File: src/rtl/seq_det_pkg.sv
// Shared types and limits for the parametrised serial pattern detector.
package seq_det_pkg;

  typedef enum logic [1:0] {
    IDLE  = 2'd0,
    FILL  = 2'd1,
    ARMED = 2'd2
  } seq_state_t;

  localparam int PAT_W_MIN = 2;
  localparam int PAT_W_MAX = 16;

endpackage

File: src/rtl/sat_counter.sv
// Saturating up-counter with synchronous clear; holds at all-ones instead of wrapping.
module sat_counter #(
  parameter int WIDTH = 8
) (
  input  logic             clk,
  input  logic             rst_n,
  input  logic             clear,
  input  logic             inc,
  output logic [WIDTH-1:0] count
);

  // NOTE: sequential state uses non-blocking (<=) so every flop samples pre-edge values.
  always_ff @(posedge clk or negedge rst_n) begin
    if (!rst_n) begin
      count <= '0;
    end else if (clear) begin
      count <= '0;
    end else if (inc && (count != {WIDTH{1'b1}})) begin
      count <= count + 1'b1;
    end
  end

endmodule

File: src/rtl/seq_detect_param.sv
// Serial pattern detector: compares the last PAT_W sampled bits of X against a
// programmable pattern, with overlapping or non-overlapping detection and a match count.
module seq_detect_param
  import seq_det_pkg::*;
#(
  parameter int PAT_W = 4,
  parameter int CNT_W = 8
) (
  input  logic             clk,
  input  logic             rst_n,
  input  logic             en,
  input  logic             X,
  input  logic [PAT_W-1:0] pattern,
  input  logic             overlap,
  input  logic             clear,
  output logic             Y,
  output logic [CNT_W-1:0] match_cnt,
  output logic [1:0]       state
);

  localparam int FILL_W = $clog2(PAT_W + 1);
  localparam logic [FILL_W-1:0] FILL_FULL = FILL_W'(PAT_W);

  generate
    if (PAT_W < PAT_W_MIN || PAT_W > PAT_W_MAX) begin : g_bad_pat_w
      $error("seq_detect_param: PAT_W=%0d outside %0d..%0d", PAT_W, PAT_W_MIN, PAT_W_MAX);
    end
  endgenerate

  logic [PAT_W-1:0]  hist;
  logic [FILL_W-1:0] fill;
  seq_state_t        state_q;

  logic [PAT_W-1:0]  hist_n;
  logic [FILL_W-1:0] fill_n;
  logic              match;

  // NOTE: every always_comb output gets a default first, so no path can infer a latch.
  always_comb begin
    hist_n = {hist[PAT_W-2:0], X};
    fill_n = fill;
    match  = 1'b0;
    if (fill != FILL_FULL) begin
      fill_n = fill + 1'b1;
    end
    if (en && !clear && (fill_n == FILL_FULL) && (hist_n == pattern)) begin
      match = 1'b1;
    end
  end

  // A non-overlap match restarts the fill so matched bits cannot be reused.
  always_ff @(posedge clk or negedge rst_n) begin
    if (!rst_n) begin
      hist    <= '0;
      fill    <= '0;
      state_q <= IDLE;
      Y       <= 1'b0;
    end else if (clear) begin
      hist    <= '0;
      fill    <= '0;
      state_q <= IDLE;
      Y       <= 1'b0;
    end else if (en) begin
      hist <= hist_n;
      Y    <= match;
      if (match && !overlap) begin
        fill    <= '0;
        state_q <= IDLE;
      end else begin
        fill <= fill_n;
        unique case (state_q)
          IDLE:    state_q <= (fill_n == FILL_FULL) ? ARMED : FILL;
          FILL:    state_q <= (fill_n == FILL_FULL) ? ARMED : FILL;
          ARMED:   state_q <= ARMED;
          default: state_q <= IDLE;
        endcase
      end
    end else begin
      Y <= 1'b0;
    end
  end

  sat_counter #(
    .WIDTH(CNT_W)
  ) u_match_cnt (
    .clk  (clk),
    .rst_n(rst_n),
    .clear(clear),
    .inc  (match),
    .count(match_cnt)
  );

  assign state = state_q;

endmodule

File: config.mk
export PLATFORM = ihp-sg13g2
export DESIGN_NAME = seq_detect_param
export DESIGN_NICKNAME = d
export VERILOG_FILES = /design/src/rtl/seq_det_pkg.sv /design/src/rtl/sat_counter.sv /design/src/rtl/seq_detect_param.sv
export SDC_FILE = /design/constraint.sdc
export NUM_CORES = 1
export LEC_CHECK = 0
export BUFFER_PORTS_ARGS = -buffer_cell sg13g2_buf_2
export CORE_ASPECT_RATIO = 1.25
export CORE_MARGIN = 22
export CORE_UTILIZATION = 30
export DETAILED_ROUTE_END_ITERATION = 12
export PLACE_DENSITY_LB_ADDON = 0.15
export SLEW_MARGIN = 5
export SYNTH_ARGS = -nofsm -noshare
export SYNTH_HDL_FRONTEND = slang
export SYNTH_SLANG_ARGS = --single-unit
File: constraint.sdc
create_clock -name clk -period 2.4 [get_ports clk]
set_input_delay 0.48 -clock clk [delete_from_list [all_inputs] [get_ports clk]]
set_output_delay 0.48 -clock clk [all_outputs]
set_load 0.005 [all_outputs]
## Word level (Yosys, flattened, before mapping)

Index checks and enable logic that the tools add are counted.

- Register bits: 17
- Input port bits: 10
- Output and inout bits: 11

- Add/subtract/negate cells: 2
- Equality and inequality tests: 6
- Multiplexer cells: 16
- Reductions and logical operators: 11

Operators with widths:

| kind | count |
|---|---|
| two-way mux 3 bit | 6 |
| two-way mux 8 bit | 2 |
| adder 8 x 1 -> 8 bit, second input constant | 1 |
| two-way mux 2 bit | 4 |
| != test 8 bit, second input constant | 1 |
| logical AND 1 bit | 5 |
| == test 4 bit | 1 |
| case mux 2 bit (2 select lines) | 1 |
| nonzero test 2 bit | 2 |
| adder 3 x 1 -> 3 bit, second input constant | 1 |
| == test 3 bit, second input constant | 1 |
| two-way mux 1 bit | 3 |
| != test 3 bit, second input constant | 1 |
| == test 2 x 1 -> 1 bit, second input constant | 1 |
| == test 2 bit, second input constant | 1 |
| logical NOT 1 bit | 2 |
| logical NOT 2 bit | 1 |
| OR reduction 2 bit | 1 |

## Depth between registers and ports, before layout

Gate-level depths: netlist of the first run.

- Depth after elaboration: 10
- Mapped depth: 5

## Modules after synthesis

Synthesis of the first run repeated with hierarchy kept, for this count alone.

- Cell total of the unflattened synthesis: 97
- Area total of the unflattened synthesis: 1,587.6 sq um

By module, submodules not included:

| module | instances | cells each | area an instance (sq um) | seq. area each (sq um) |
|---|---|---|---|---|
| seq_detect_param | 1 | 54 | 867.2 | 440.9 |
| sat_counter | 1 | 43 | 720.3 | 391.9 |

## Worst setup path after synthesis of the first run

OpenSTA, ideal clock, no wires.

- Path kind: input to register
- Start: in pattern[2]
- End: reg u_match_cnt.count[6]
- Setup time: 0.139 ns
- Arrival time: 1.222 ns
- Required time: 2.261 ns
- Slack: 1.039 ns
- Cell stages on the path: 5
- Cell sequence: xnor2_1 > nand3_1 > nor3_2 > nand4_1 > a221oi_1

- Cells in the longest elaborated chain, start to end: 5

RTL lines:

| element | RTL line | RTL |
|---|---|---|
| start, declared | seq_detect_param.sv:13 | `input logic [PAT_W-1:0] pattern,` |
| == test 4 bit | seq_detect_param.sv:46 | `if (en && !clear && (fill_n == FILL_FULL) && (hist_n == pattern)) begin` |
| logical AND 1 bit | seq_detect_param.sv:46 |  |
| two-way mux 1 bit | seq_detect_param.sv:46 |  |
| logical AND 1 bit | sat_counter.sv:18 | `end else if (inc && (count != {WIDTH{1'b1}})) begin` |
| nonzero test 2 bit (no line) | n/a |  |
| end signal, assigned | sat_counter.sv:19 | `count <= count + 1'b1;` |
| end, declared | sat_counter.sv:9 | `output logic [WIDTH-1:0] count` |

Every way passes these cells.
A chain may end at the register's enable or synchronous reset.

## Worst setup path after layout of the first run

- Start: in en
- End: reg u_match_cnt.count[6]

- Cells in the longest elaborated chain, start to end: 6

RTL lines:

| element | RTL line | RTL |
|---|---|---|
| start, declared | seq_detect_param.sv:11 | `input logic en,` |
| logical AND 1 bit (3 in series) | seq_detect_param.sv:46 |  |
| two-way mux 1 bit | seq_detect_param.sv:46 |  |
| logical AND 1 bit | sat_counter.sv:18 |  |
| nonzero test 2 bit (no line) | n/a |  |

Every way passes these cells.

==> results.toml, run 1 <==
[global_routing]
track_usage_pct = 3.33
antenna_found_initial = 0
grt_max_degree = 9
grt_pass1_vias = 808
grt-ovfl-total = 0
grt_pass1_wl_um = 4920

[sta]
hold_viol_final = 0
rsz0062_at_grt = "false"
finalClockSkew_ns = 0.00291
slew_violations = 0
min_period_ns = 1.57
max_freq_mhz = 636
setup_ws_ns = 0.827
worst_pin_slew_ns = 0.281
drv_fanout = 0
timing.final.crit_share_pct = 65.5
slew_headroom_pct = 88.8
tns_ns = 0
setup_viol = 0

[drt]
top_layer = "Metal4"
drt.antenna.violating_nets = 0
drc = 0
first_pass_iters = 4
drt_iter0_markers = 18
drt-metal2-wl_um = 1670
route.metal3.wl_um = 1290
num_vias = 736
avgRoutedWirePerCell_um = 23.4
wl_metal4_um = 14
drt-vias-per-instance = 5.80
wirelength_um = 2980

[power]
power.leakage_nw = 207
p_per_area_nw_per_um2 = 302
power_mw = 0.574
vdd_drop_max_uv = 2550

[cts]
cts_tree = "done"
hold_buffers = 0
cts_buffers = 5
htreeDepth = 2
clkSinkCount = 17
path_clk_slew_ns = 0.04
clkLatencyLatePin_ns = 0.18
post-cts-setup-buffers = 0
clockBufferDepth = 2
cts-root-buf = "buf_4"
ctsResizeCount = 0

[setup_path]
cp.arrival_ns = 1.62
critical_path_required_ns = 2.44
worstPathMaxFanout = 8
crit_path_start_kind = "input pin"
r2r_cells = 5
r2r_start = "fill[0]"
worstSetupPathType = "input pin to flip-flop"
end_kind = "flip-flop"
rr_endpoint = "u_match_cnt.count[6]"
cp_cell_sequence = "buf_2 -> buf_1 -> nor2b_2 -> a22oi_1 -> nor3_2 -> nand4_1 -> a221oi_1"
critPathTopFamily = "simple AND/OR/NAND/NOR gates"
startpoint = "en"
cp_slowest_cell = "nor3_2"
crit_buf_inv = 2
critPathMaxStageDelay_ns = 0.26
r2r_setup_slack_ns = 1.11

[synth]
yosysSeqAreaShare_pct = 51.5
synthDominantCellAreaShare_pct = 51.5
ys_seq_elements = 17
syn_nets = 107
synth_top_cell_by_area = "dfrbpq_1"
netlist_instances = 97
syn_area_per_cell_um2 = 16.7
ys_top_cells_by_area = "dfrbpq_1 52%, xnor2_1 7.2%, a21oi_1 5.1%"
yosysUniqueCellTypes = 23
syn_area_um2 = 1620
yosys_warnings = 1

[place]
dp_slack_ns = 0.635
io_buffers = 20
dpl_cell_area_um2 = 1810
dp_hpwl_um = 2380
gp_congestion = 0.488

[floorplanning]
die_area_um2 = 13800
taps = 0
die_h_um = 126
coreArea_um2 = 5180
boundaryPins = 21
start_util_pct = 31.2
die_x_um = 110
rows = 21

[layout]
layout_commonest_cell = "buf_2"
seqCellArea_um2 = 833
nets = 136
drive_above_1_share_pct = 22.0
area_growth_pct = 17.6
fillers = 358
layout_common_cells = "20 x buf_2, 17 x dfrbpq_1, 10 x nor2_1"
num_antenna_cells = 0
final_area_um2 = 1900
multi_input_area_um2 = 740

[worst_hold_path]
hold_path_depth = 2
hold_path_end = "u_match_cnt.count[7]"
hold_class = "flip-flop to flip-flop"
min_from = "u_match_cnt.count[7]"

[run_status]
status = "completed"

[flow_run]
cap_viol_max_count = 0
[final cells by class]
class	instances	area share [%]
Sequential cell	17	43.8
Timing Repair Buffer	25	11.5
Clock inverter	3	0.859
Clock buffer	5	3.82
Multi-Input combinational cell	73	38.9
Inverter	4	1.15
[cell usage after synthesis]
master / n
nand2_1: 8
nand2b_1: 8
nor2b_1: 2
nor4_1: 4
nand3_1: 4
and4_1: 1
nand3b_1: 1
mux2_1: 1
xnor2_1: 8
nor3_2: 1
a21o_1: 2
dfrbpq_1: 17
and2_1: 1
a221oi_1: 2
nor3_1: 3
a22oi_1: 2
nor2_1: 10
nand4_1: 3
buf_1: 3
nor2b_2: 2
inv_1: 4
o21ai_1: 1
a21oi_1: 9
[layer usage]
metal / global-route usage [%] / up-vias
Metal5: 0 / -
Metal1: - / 411
Metal2: 8.18 / 321
Metal4: 0 / 0
Metal3: 5.51 / 4
[worst register-to-register path, stage delays in order (launching register included)]
cell and delay (ns):
dfrbpq_1 0.24, and2_1 0.15, a22oi_1 0.18, nor3_2 0.26, nand4_1 0.16, a221oi_1 0.16
[logic make-up after synthesis]
kind of cell	share of synthesized area, %
xor+xnor	7.18
mux	1.12
buf+inv	2.69
simple gates	27.2
flops	51.5
compound gates	10.3
[worst max path at each step]
stage                                end  slack (ns)  depth (start not counted)
detailed placement  u_match_cnt.count[6]        0.63                          7
global route        u_match_cnt.count[6]        0.72                          7
finish              u_match_cnt.count[6]        0.83                          7
CTS                 u_match_cnt.count[6]        0.82                          7
global placement    u_match_cnt.count[6]        0.70                          7
floorplan           u_match_cnt.count[6]        1.04                          5
[power by group]
group          internal (mW)  switching [mW]
Sequential             0.390         0.00429
Combinational         0.0164          0.0172
Clock                 0.0801          0.0658
Total                  0.487          0.0873
[through the flow]
step | utilization (%) | std cells | hold slack, ns
2_1_floorplan | - | 97 | 0.290
3_3_place_gp | 35.0 | 119 | 0.312
3_5_place_dp | 35.0 | 119 | 0.308
4_1_cts | 36.7 | 127 | 0.320
5_1_grt | 36.7 | 127 | 0.342
6_report | 36.7 | 127 | 0.316
[flip-flops by register name, indices dropped and copies added, names as in the netlist]
| register | cells |
|---|---|
| u_match_cnt.count | 8 |
| fill | 3 |
| hist | 3 |
| state | 2 |
| Y | 1 |
(Power assumes the default switching activity.)
==> run 2: changes to the inputs <==
- ABC_AREA: unset -> 1
- clock period: 2.4 -> 1.6 ns (I/O delays scaled with it)
==> run 2 against run 1 <==
  * Core utilization down 1.5 points
  * Area after synthesis rose by 6.8%
  * Routed wire length is 6.7% higher
  * Non-clock buffer count decreased by 1
  * Via count grew 15%
  * Critical endpoint is now u_match_cnt.count[1]
  * Highest routed layer unchanged
==> results.toml, run 2 <==
[synth]
synthDominantCellAreaShare_pct = 48.2
yosysSeqAreaShare_pct = 48.2
ys_seq_elements = 17
ys.flop_type = "dfrbpq_1"
synth.most_common_cell = "nand2_1"
ys_top_cells_by_area = "dfrbpq_1 48%, nand2_1 12%, nor2_1 7.6%"
yosys_warnings = 1
syn_area_um2 = 1730
syn_nets = 134
syn_area_per_cell_um2 = 13.9
yosys-top-cells-count = "29 x nand2_1, 18 x nor2_1, 17 x dfrbpq_1, 17 x inv_1, 12 x nand3_1"
netlist_instances = 124
yosysUniqueCellTypes = 17
synth_top_cell_by_area = "dfrbpq_1"

[layout]
biggestRegsByFlops = "u_match_cnt.count (8), fill (3), hist (3)"
num_antenna_cells = 0
fin_util_pct = 35.2
layout_common_cells = "29 x nand2_1, 20 x inv_1, 20 x buf_2"
largest_register_ffs = 8
seqCellArea_um2 = 833
drive_above_1_share_pct = 20.6
fillers = 411
final_cells = 155
area_growth_pct = 14.7
regMostFlops = "u_match_cnt.count"
multi_input_area_um2 = 738
layout_commonest_cell = "nand2_1"
nets = 164

[floorplanning]
rows = 22
die_area_um2 = 14400
die_x_um = 112
die_h_um = 129
taps = 0
start_util_pct = 30.7
boundaryPins = 21
coreArea_um2 = 5630

[setup_path]
crit_path_start_kind = "flip-flop"
critPathTopFamily = "simple AND/OR/NAND/NOR gates"
cp.arrival_ns = 1.32
critical_path_required_ns = 1.67
critPathMaxStageDelay_ns = 0.23
startpoint = "u_match_cnt.count[0]"
r2r_start = "u_match_cnt.count[0]"
end_kind = "flip-flop"
worstPathMaxFanout = 7
cp_cell_sequence = "nand3_1 -> nor3_2 -> nand4_1 -> nand2_2 -> nand2_2 -> nand2_1 -> nand2_1"
crit_buf_inv = 0
cp_slowest_cell = "dfrbpq_1"
worstSetupPathType = "flip-flop to flip-flop"

[drt]
drt-metal2-wl_um = 1740
drt.antenna.violating_nets = 0
route.metal3.wl_um = 1420
num_vias = 843
avgRoutedWirePerCell_um = 20.5
wl_metal4_um = 15
wirelength_um = 3180
drc = 0
first_pass_iters = 4
drt-vias-per-instance = 5.44
drt_iter0_markers = 25

[power]
switching_share_pct = 18.2
seq_power_share_pct = 67.1
combPwrFrac_pct = 8.8
p_per_area_nw_per_um2 = 474
vdd_drop_max_uv = 1940
p_sw_mw = 0.171
power.leakage_nw = 226
p_int_mw = 0.767
pwr-share-clk_pct = 24.1

[place]
io_buffers = 20
dp.cells = 147
dp_hpwl_um = 2580
gp_congestion = 0.496

[sta]
worst_pin_slew_ns = 0.233
hold_viol_final = 0
tns_ns = 0
rsz0062_at_grt = "false"
slew_violations = 0
setup_viol = 0
max_freq_mhz = 802
timing.final.crit_share_pct = 78.0
finalClockSkew_ns = 0.00467
slew_headroom_pct = 90.7
min_period_ns = 1.25
drv_fanout = 0

[cts]
clkLatencyLatePin_ns = 0.19
cts_tree = "done"
post-cts-setup-buffers = 0
clkSinkCount = 17
htreeDepth = 2
ctsResizeCount = 0
cts-root-buf = "buf_4"
cts_buffers = 5
path_clk_slew_ns = 0.04
hold_buffers = 0
clockBufferDepth = 2

[global_routing]
track_usage_pct = 3.38
grt_pass1_vias = 896
grt-ovfl-total = 0
antenna_found_initial = 0
grt_max_degree = 9
grt_pass1_wl_um = 5160

[worst_hold_path]
hold_class = "input pin to async pin"

[flow_run]
cap_viol_max_count = 0

[run_status]
status = "completed"
run 2: cell type report:
type                       instances  area share, %
clock buffer                       5           3.66
clock inverter                     3          0.824
inverter                          18           5.59
multi-input combinational         88           37.3
sequential                        17           42.0
timing repair buffer              24           10.6
run 2: final timing paths:
path / cells past startpoint / slack, ns / to
min in group clk: 2 / 0.31 / state[0]
max in group asynchronous: 2 / 1.00 / state[1]
worst max-delay path: 7 / 0.35 / u_match_cnt.count[1]
worst min-delay path: 1 / 0.30 / u_match_cnt.count[7]
worst max register to register: 7 / 0.35 / u_match_cnt.count[1]
worst min register to register: 2 / 0.31 / state[0]
run 2: worst register-to-register path: stages (launching register included):
cell and delay (ns):
dfrbpq_1 0.23, nand3_1 0.18, nor3_2 0.16, nand4_1 0.23, nand2_2 0.13, nand2_2 0.10, nand2_1 0.05, nand2_1 0.05
run 2: routing by layer:
layer / vias up / share of wire, % / global-route usage (%)
Metal5: - / 0 / 0
Metal2: 367 / 55 / 8.61
Metal4: 0 / 0.47 / 0
Metal3: 6 / 45 / 5.36
Metal1: 470 / - / -
run 2: per-stage QoR:
| stage | total power, mW | worst slack (ns) | hold WS [ns] | instance area (um^2) |
|---|---|---|---|---|
| final | 0.939 | 0.352 | 0.300 | 1980 |
| after floorplan | 0.689 | 0.455 | 0.268 | 1730 |
| after global routing | 0.976 | 0.168 | 0.287 | 1980 |
| after detailed placement | 0.720 | 0.207 | 0.299 | 1890 |
| after global placement | 0.719 | 0.283 | 0.296 | 1890 |
| after CTS | 0.947 | 0.323 | 0.294 | 1980 |
run 2: power groups by stage:
stage	clock [mW]	sequential [mW]	combinational, mW
5_1_grt	0.250	0.632	0.0937
3_5_place_dp	0	0.637	0.0831
3_3_place_gp	0	0.636	0.0830
2_1_floorplan	0	0.633	0.0566
4_1_cts	0.234	0.630	0.0839
6_report	0.226	0.630	0.0826
run 2: cells by family (layout without fill, tap and decap cells):
group           after synthesis  count (layout)  synth area share (%)
simple gates                 76              76                  36.1
buf+inv                      19              50                  9.03
flops                        17              17                  48.2
compound gates               12              12                  6.62
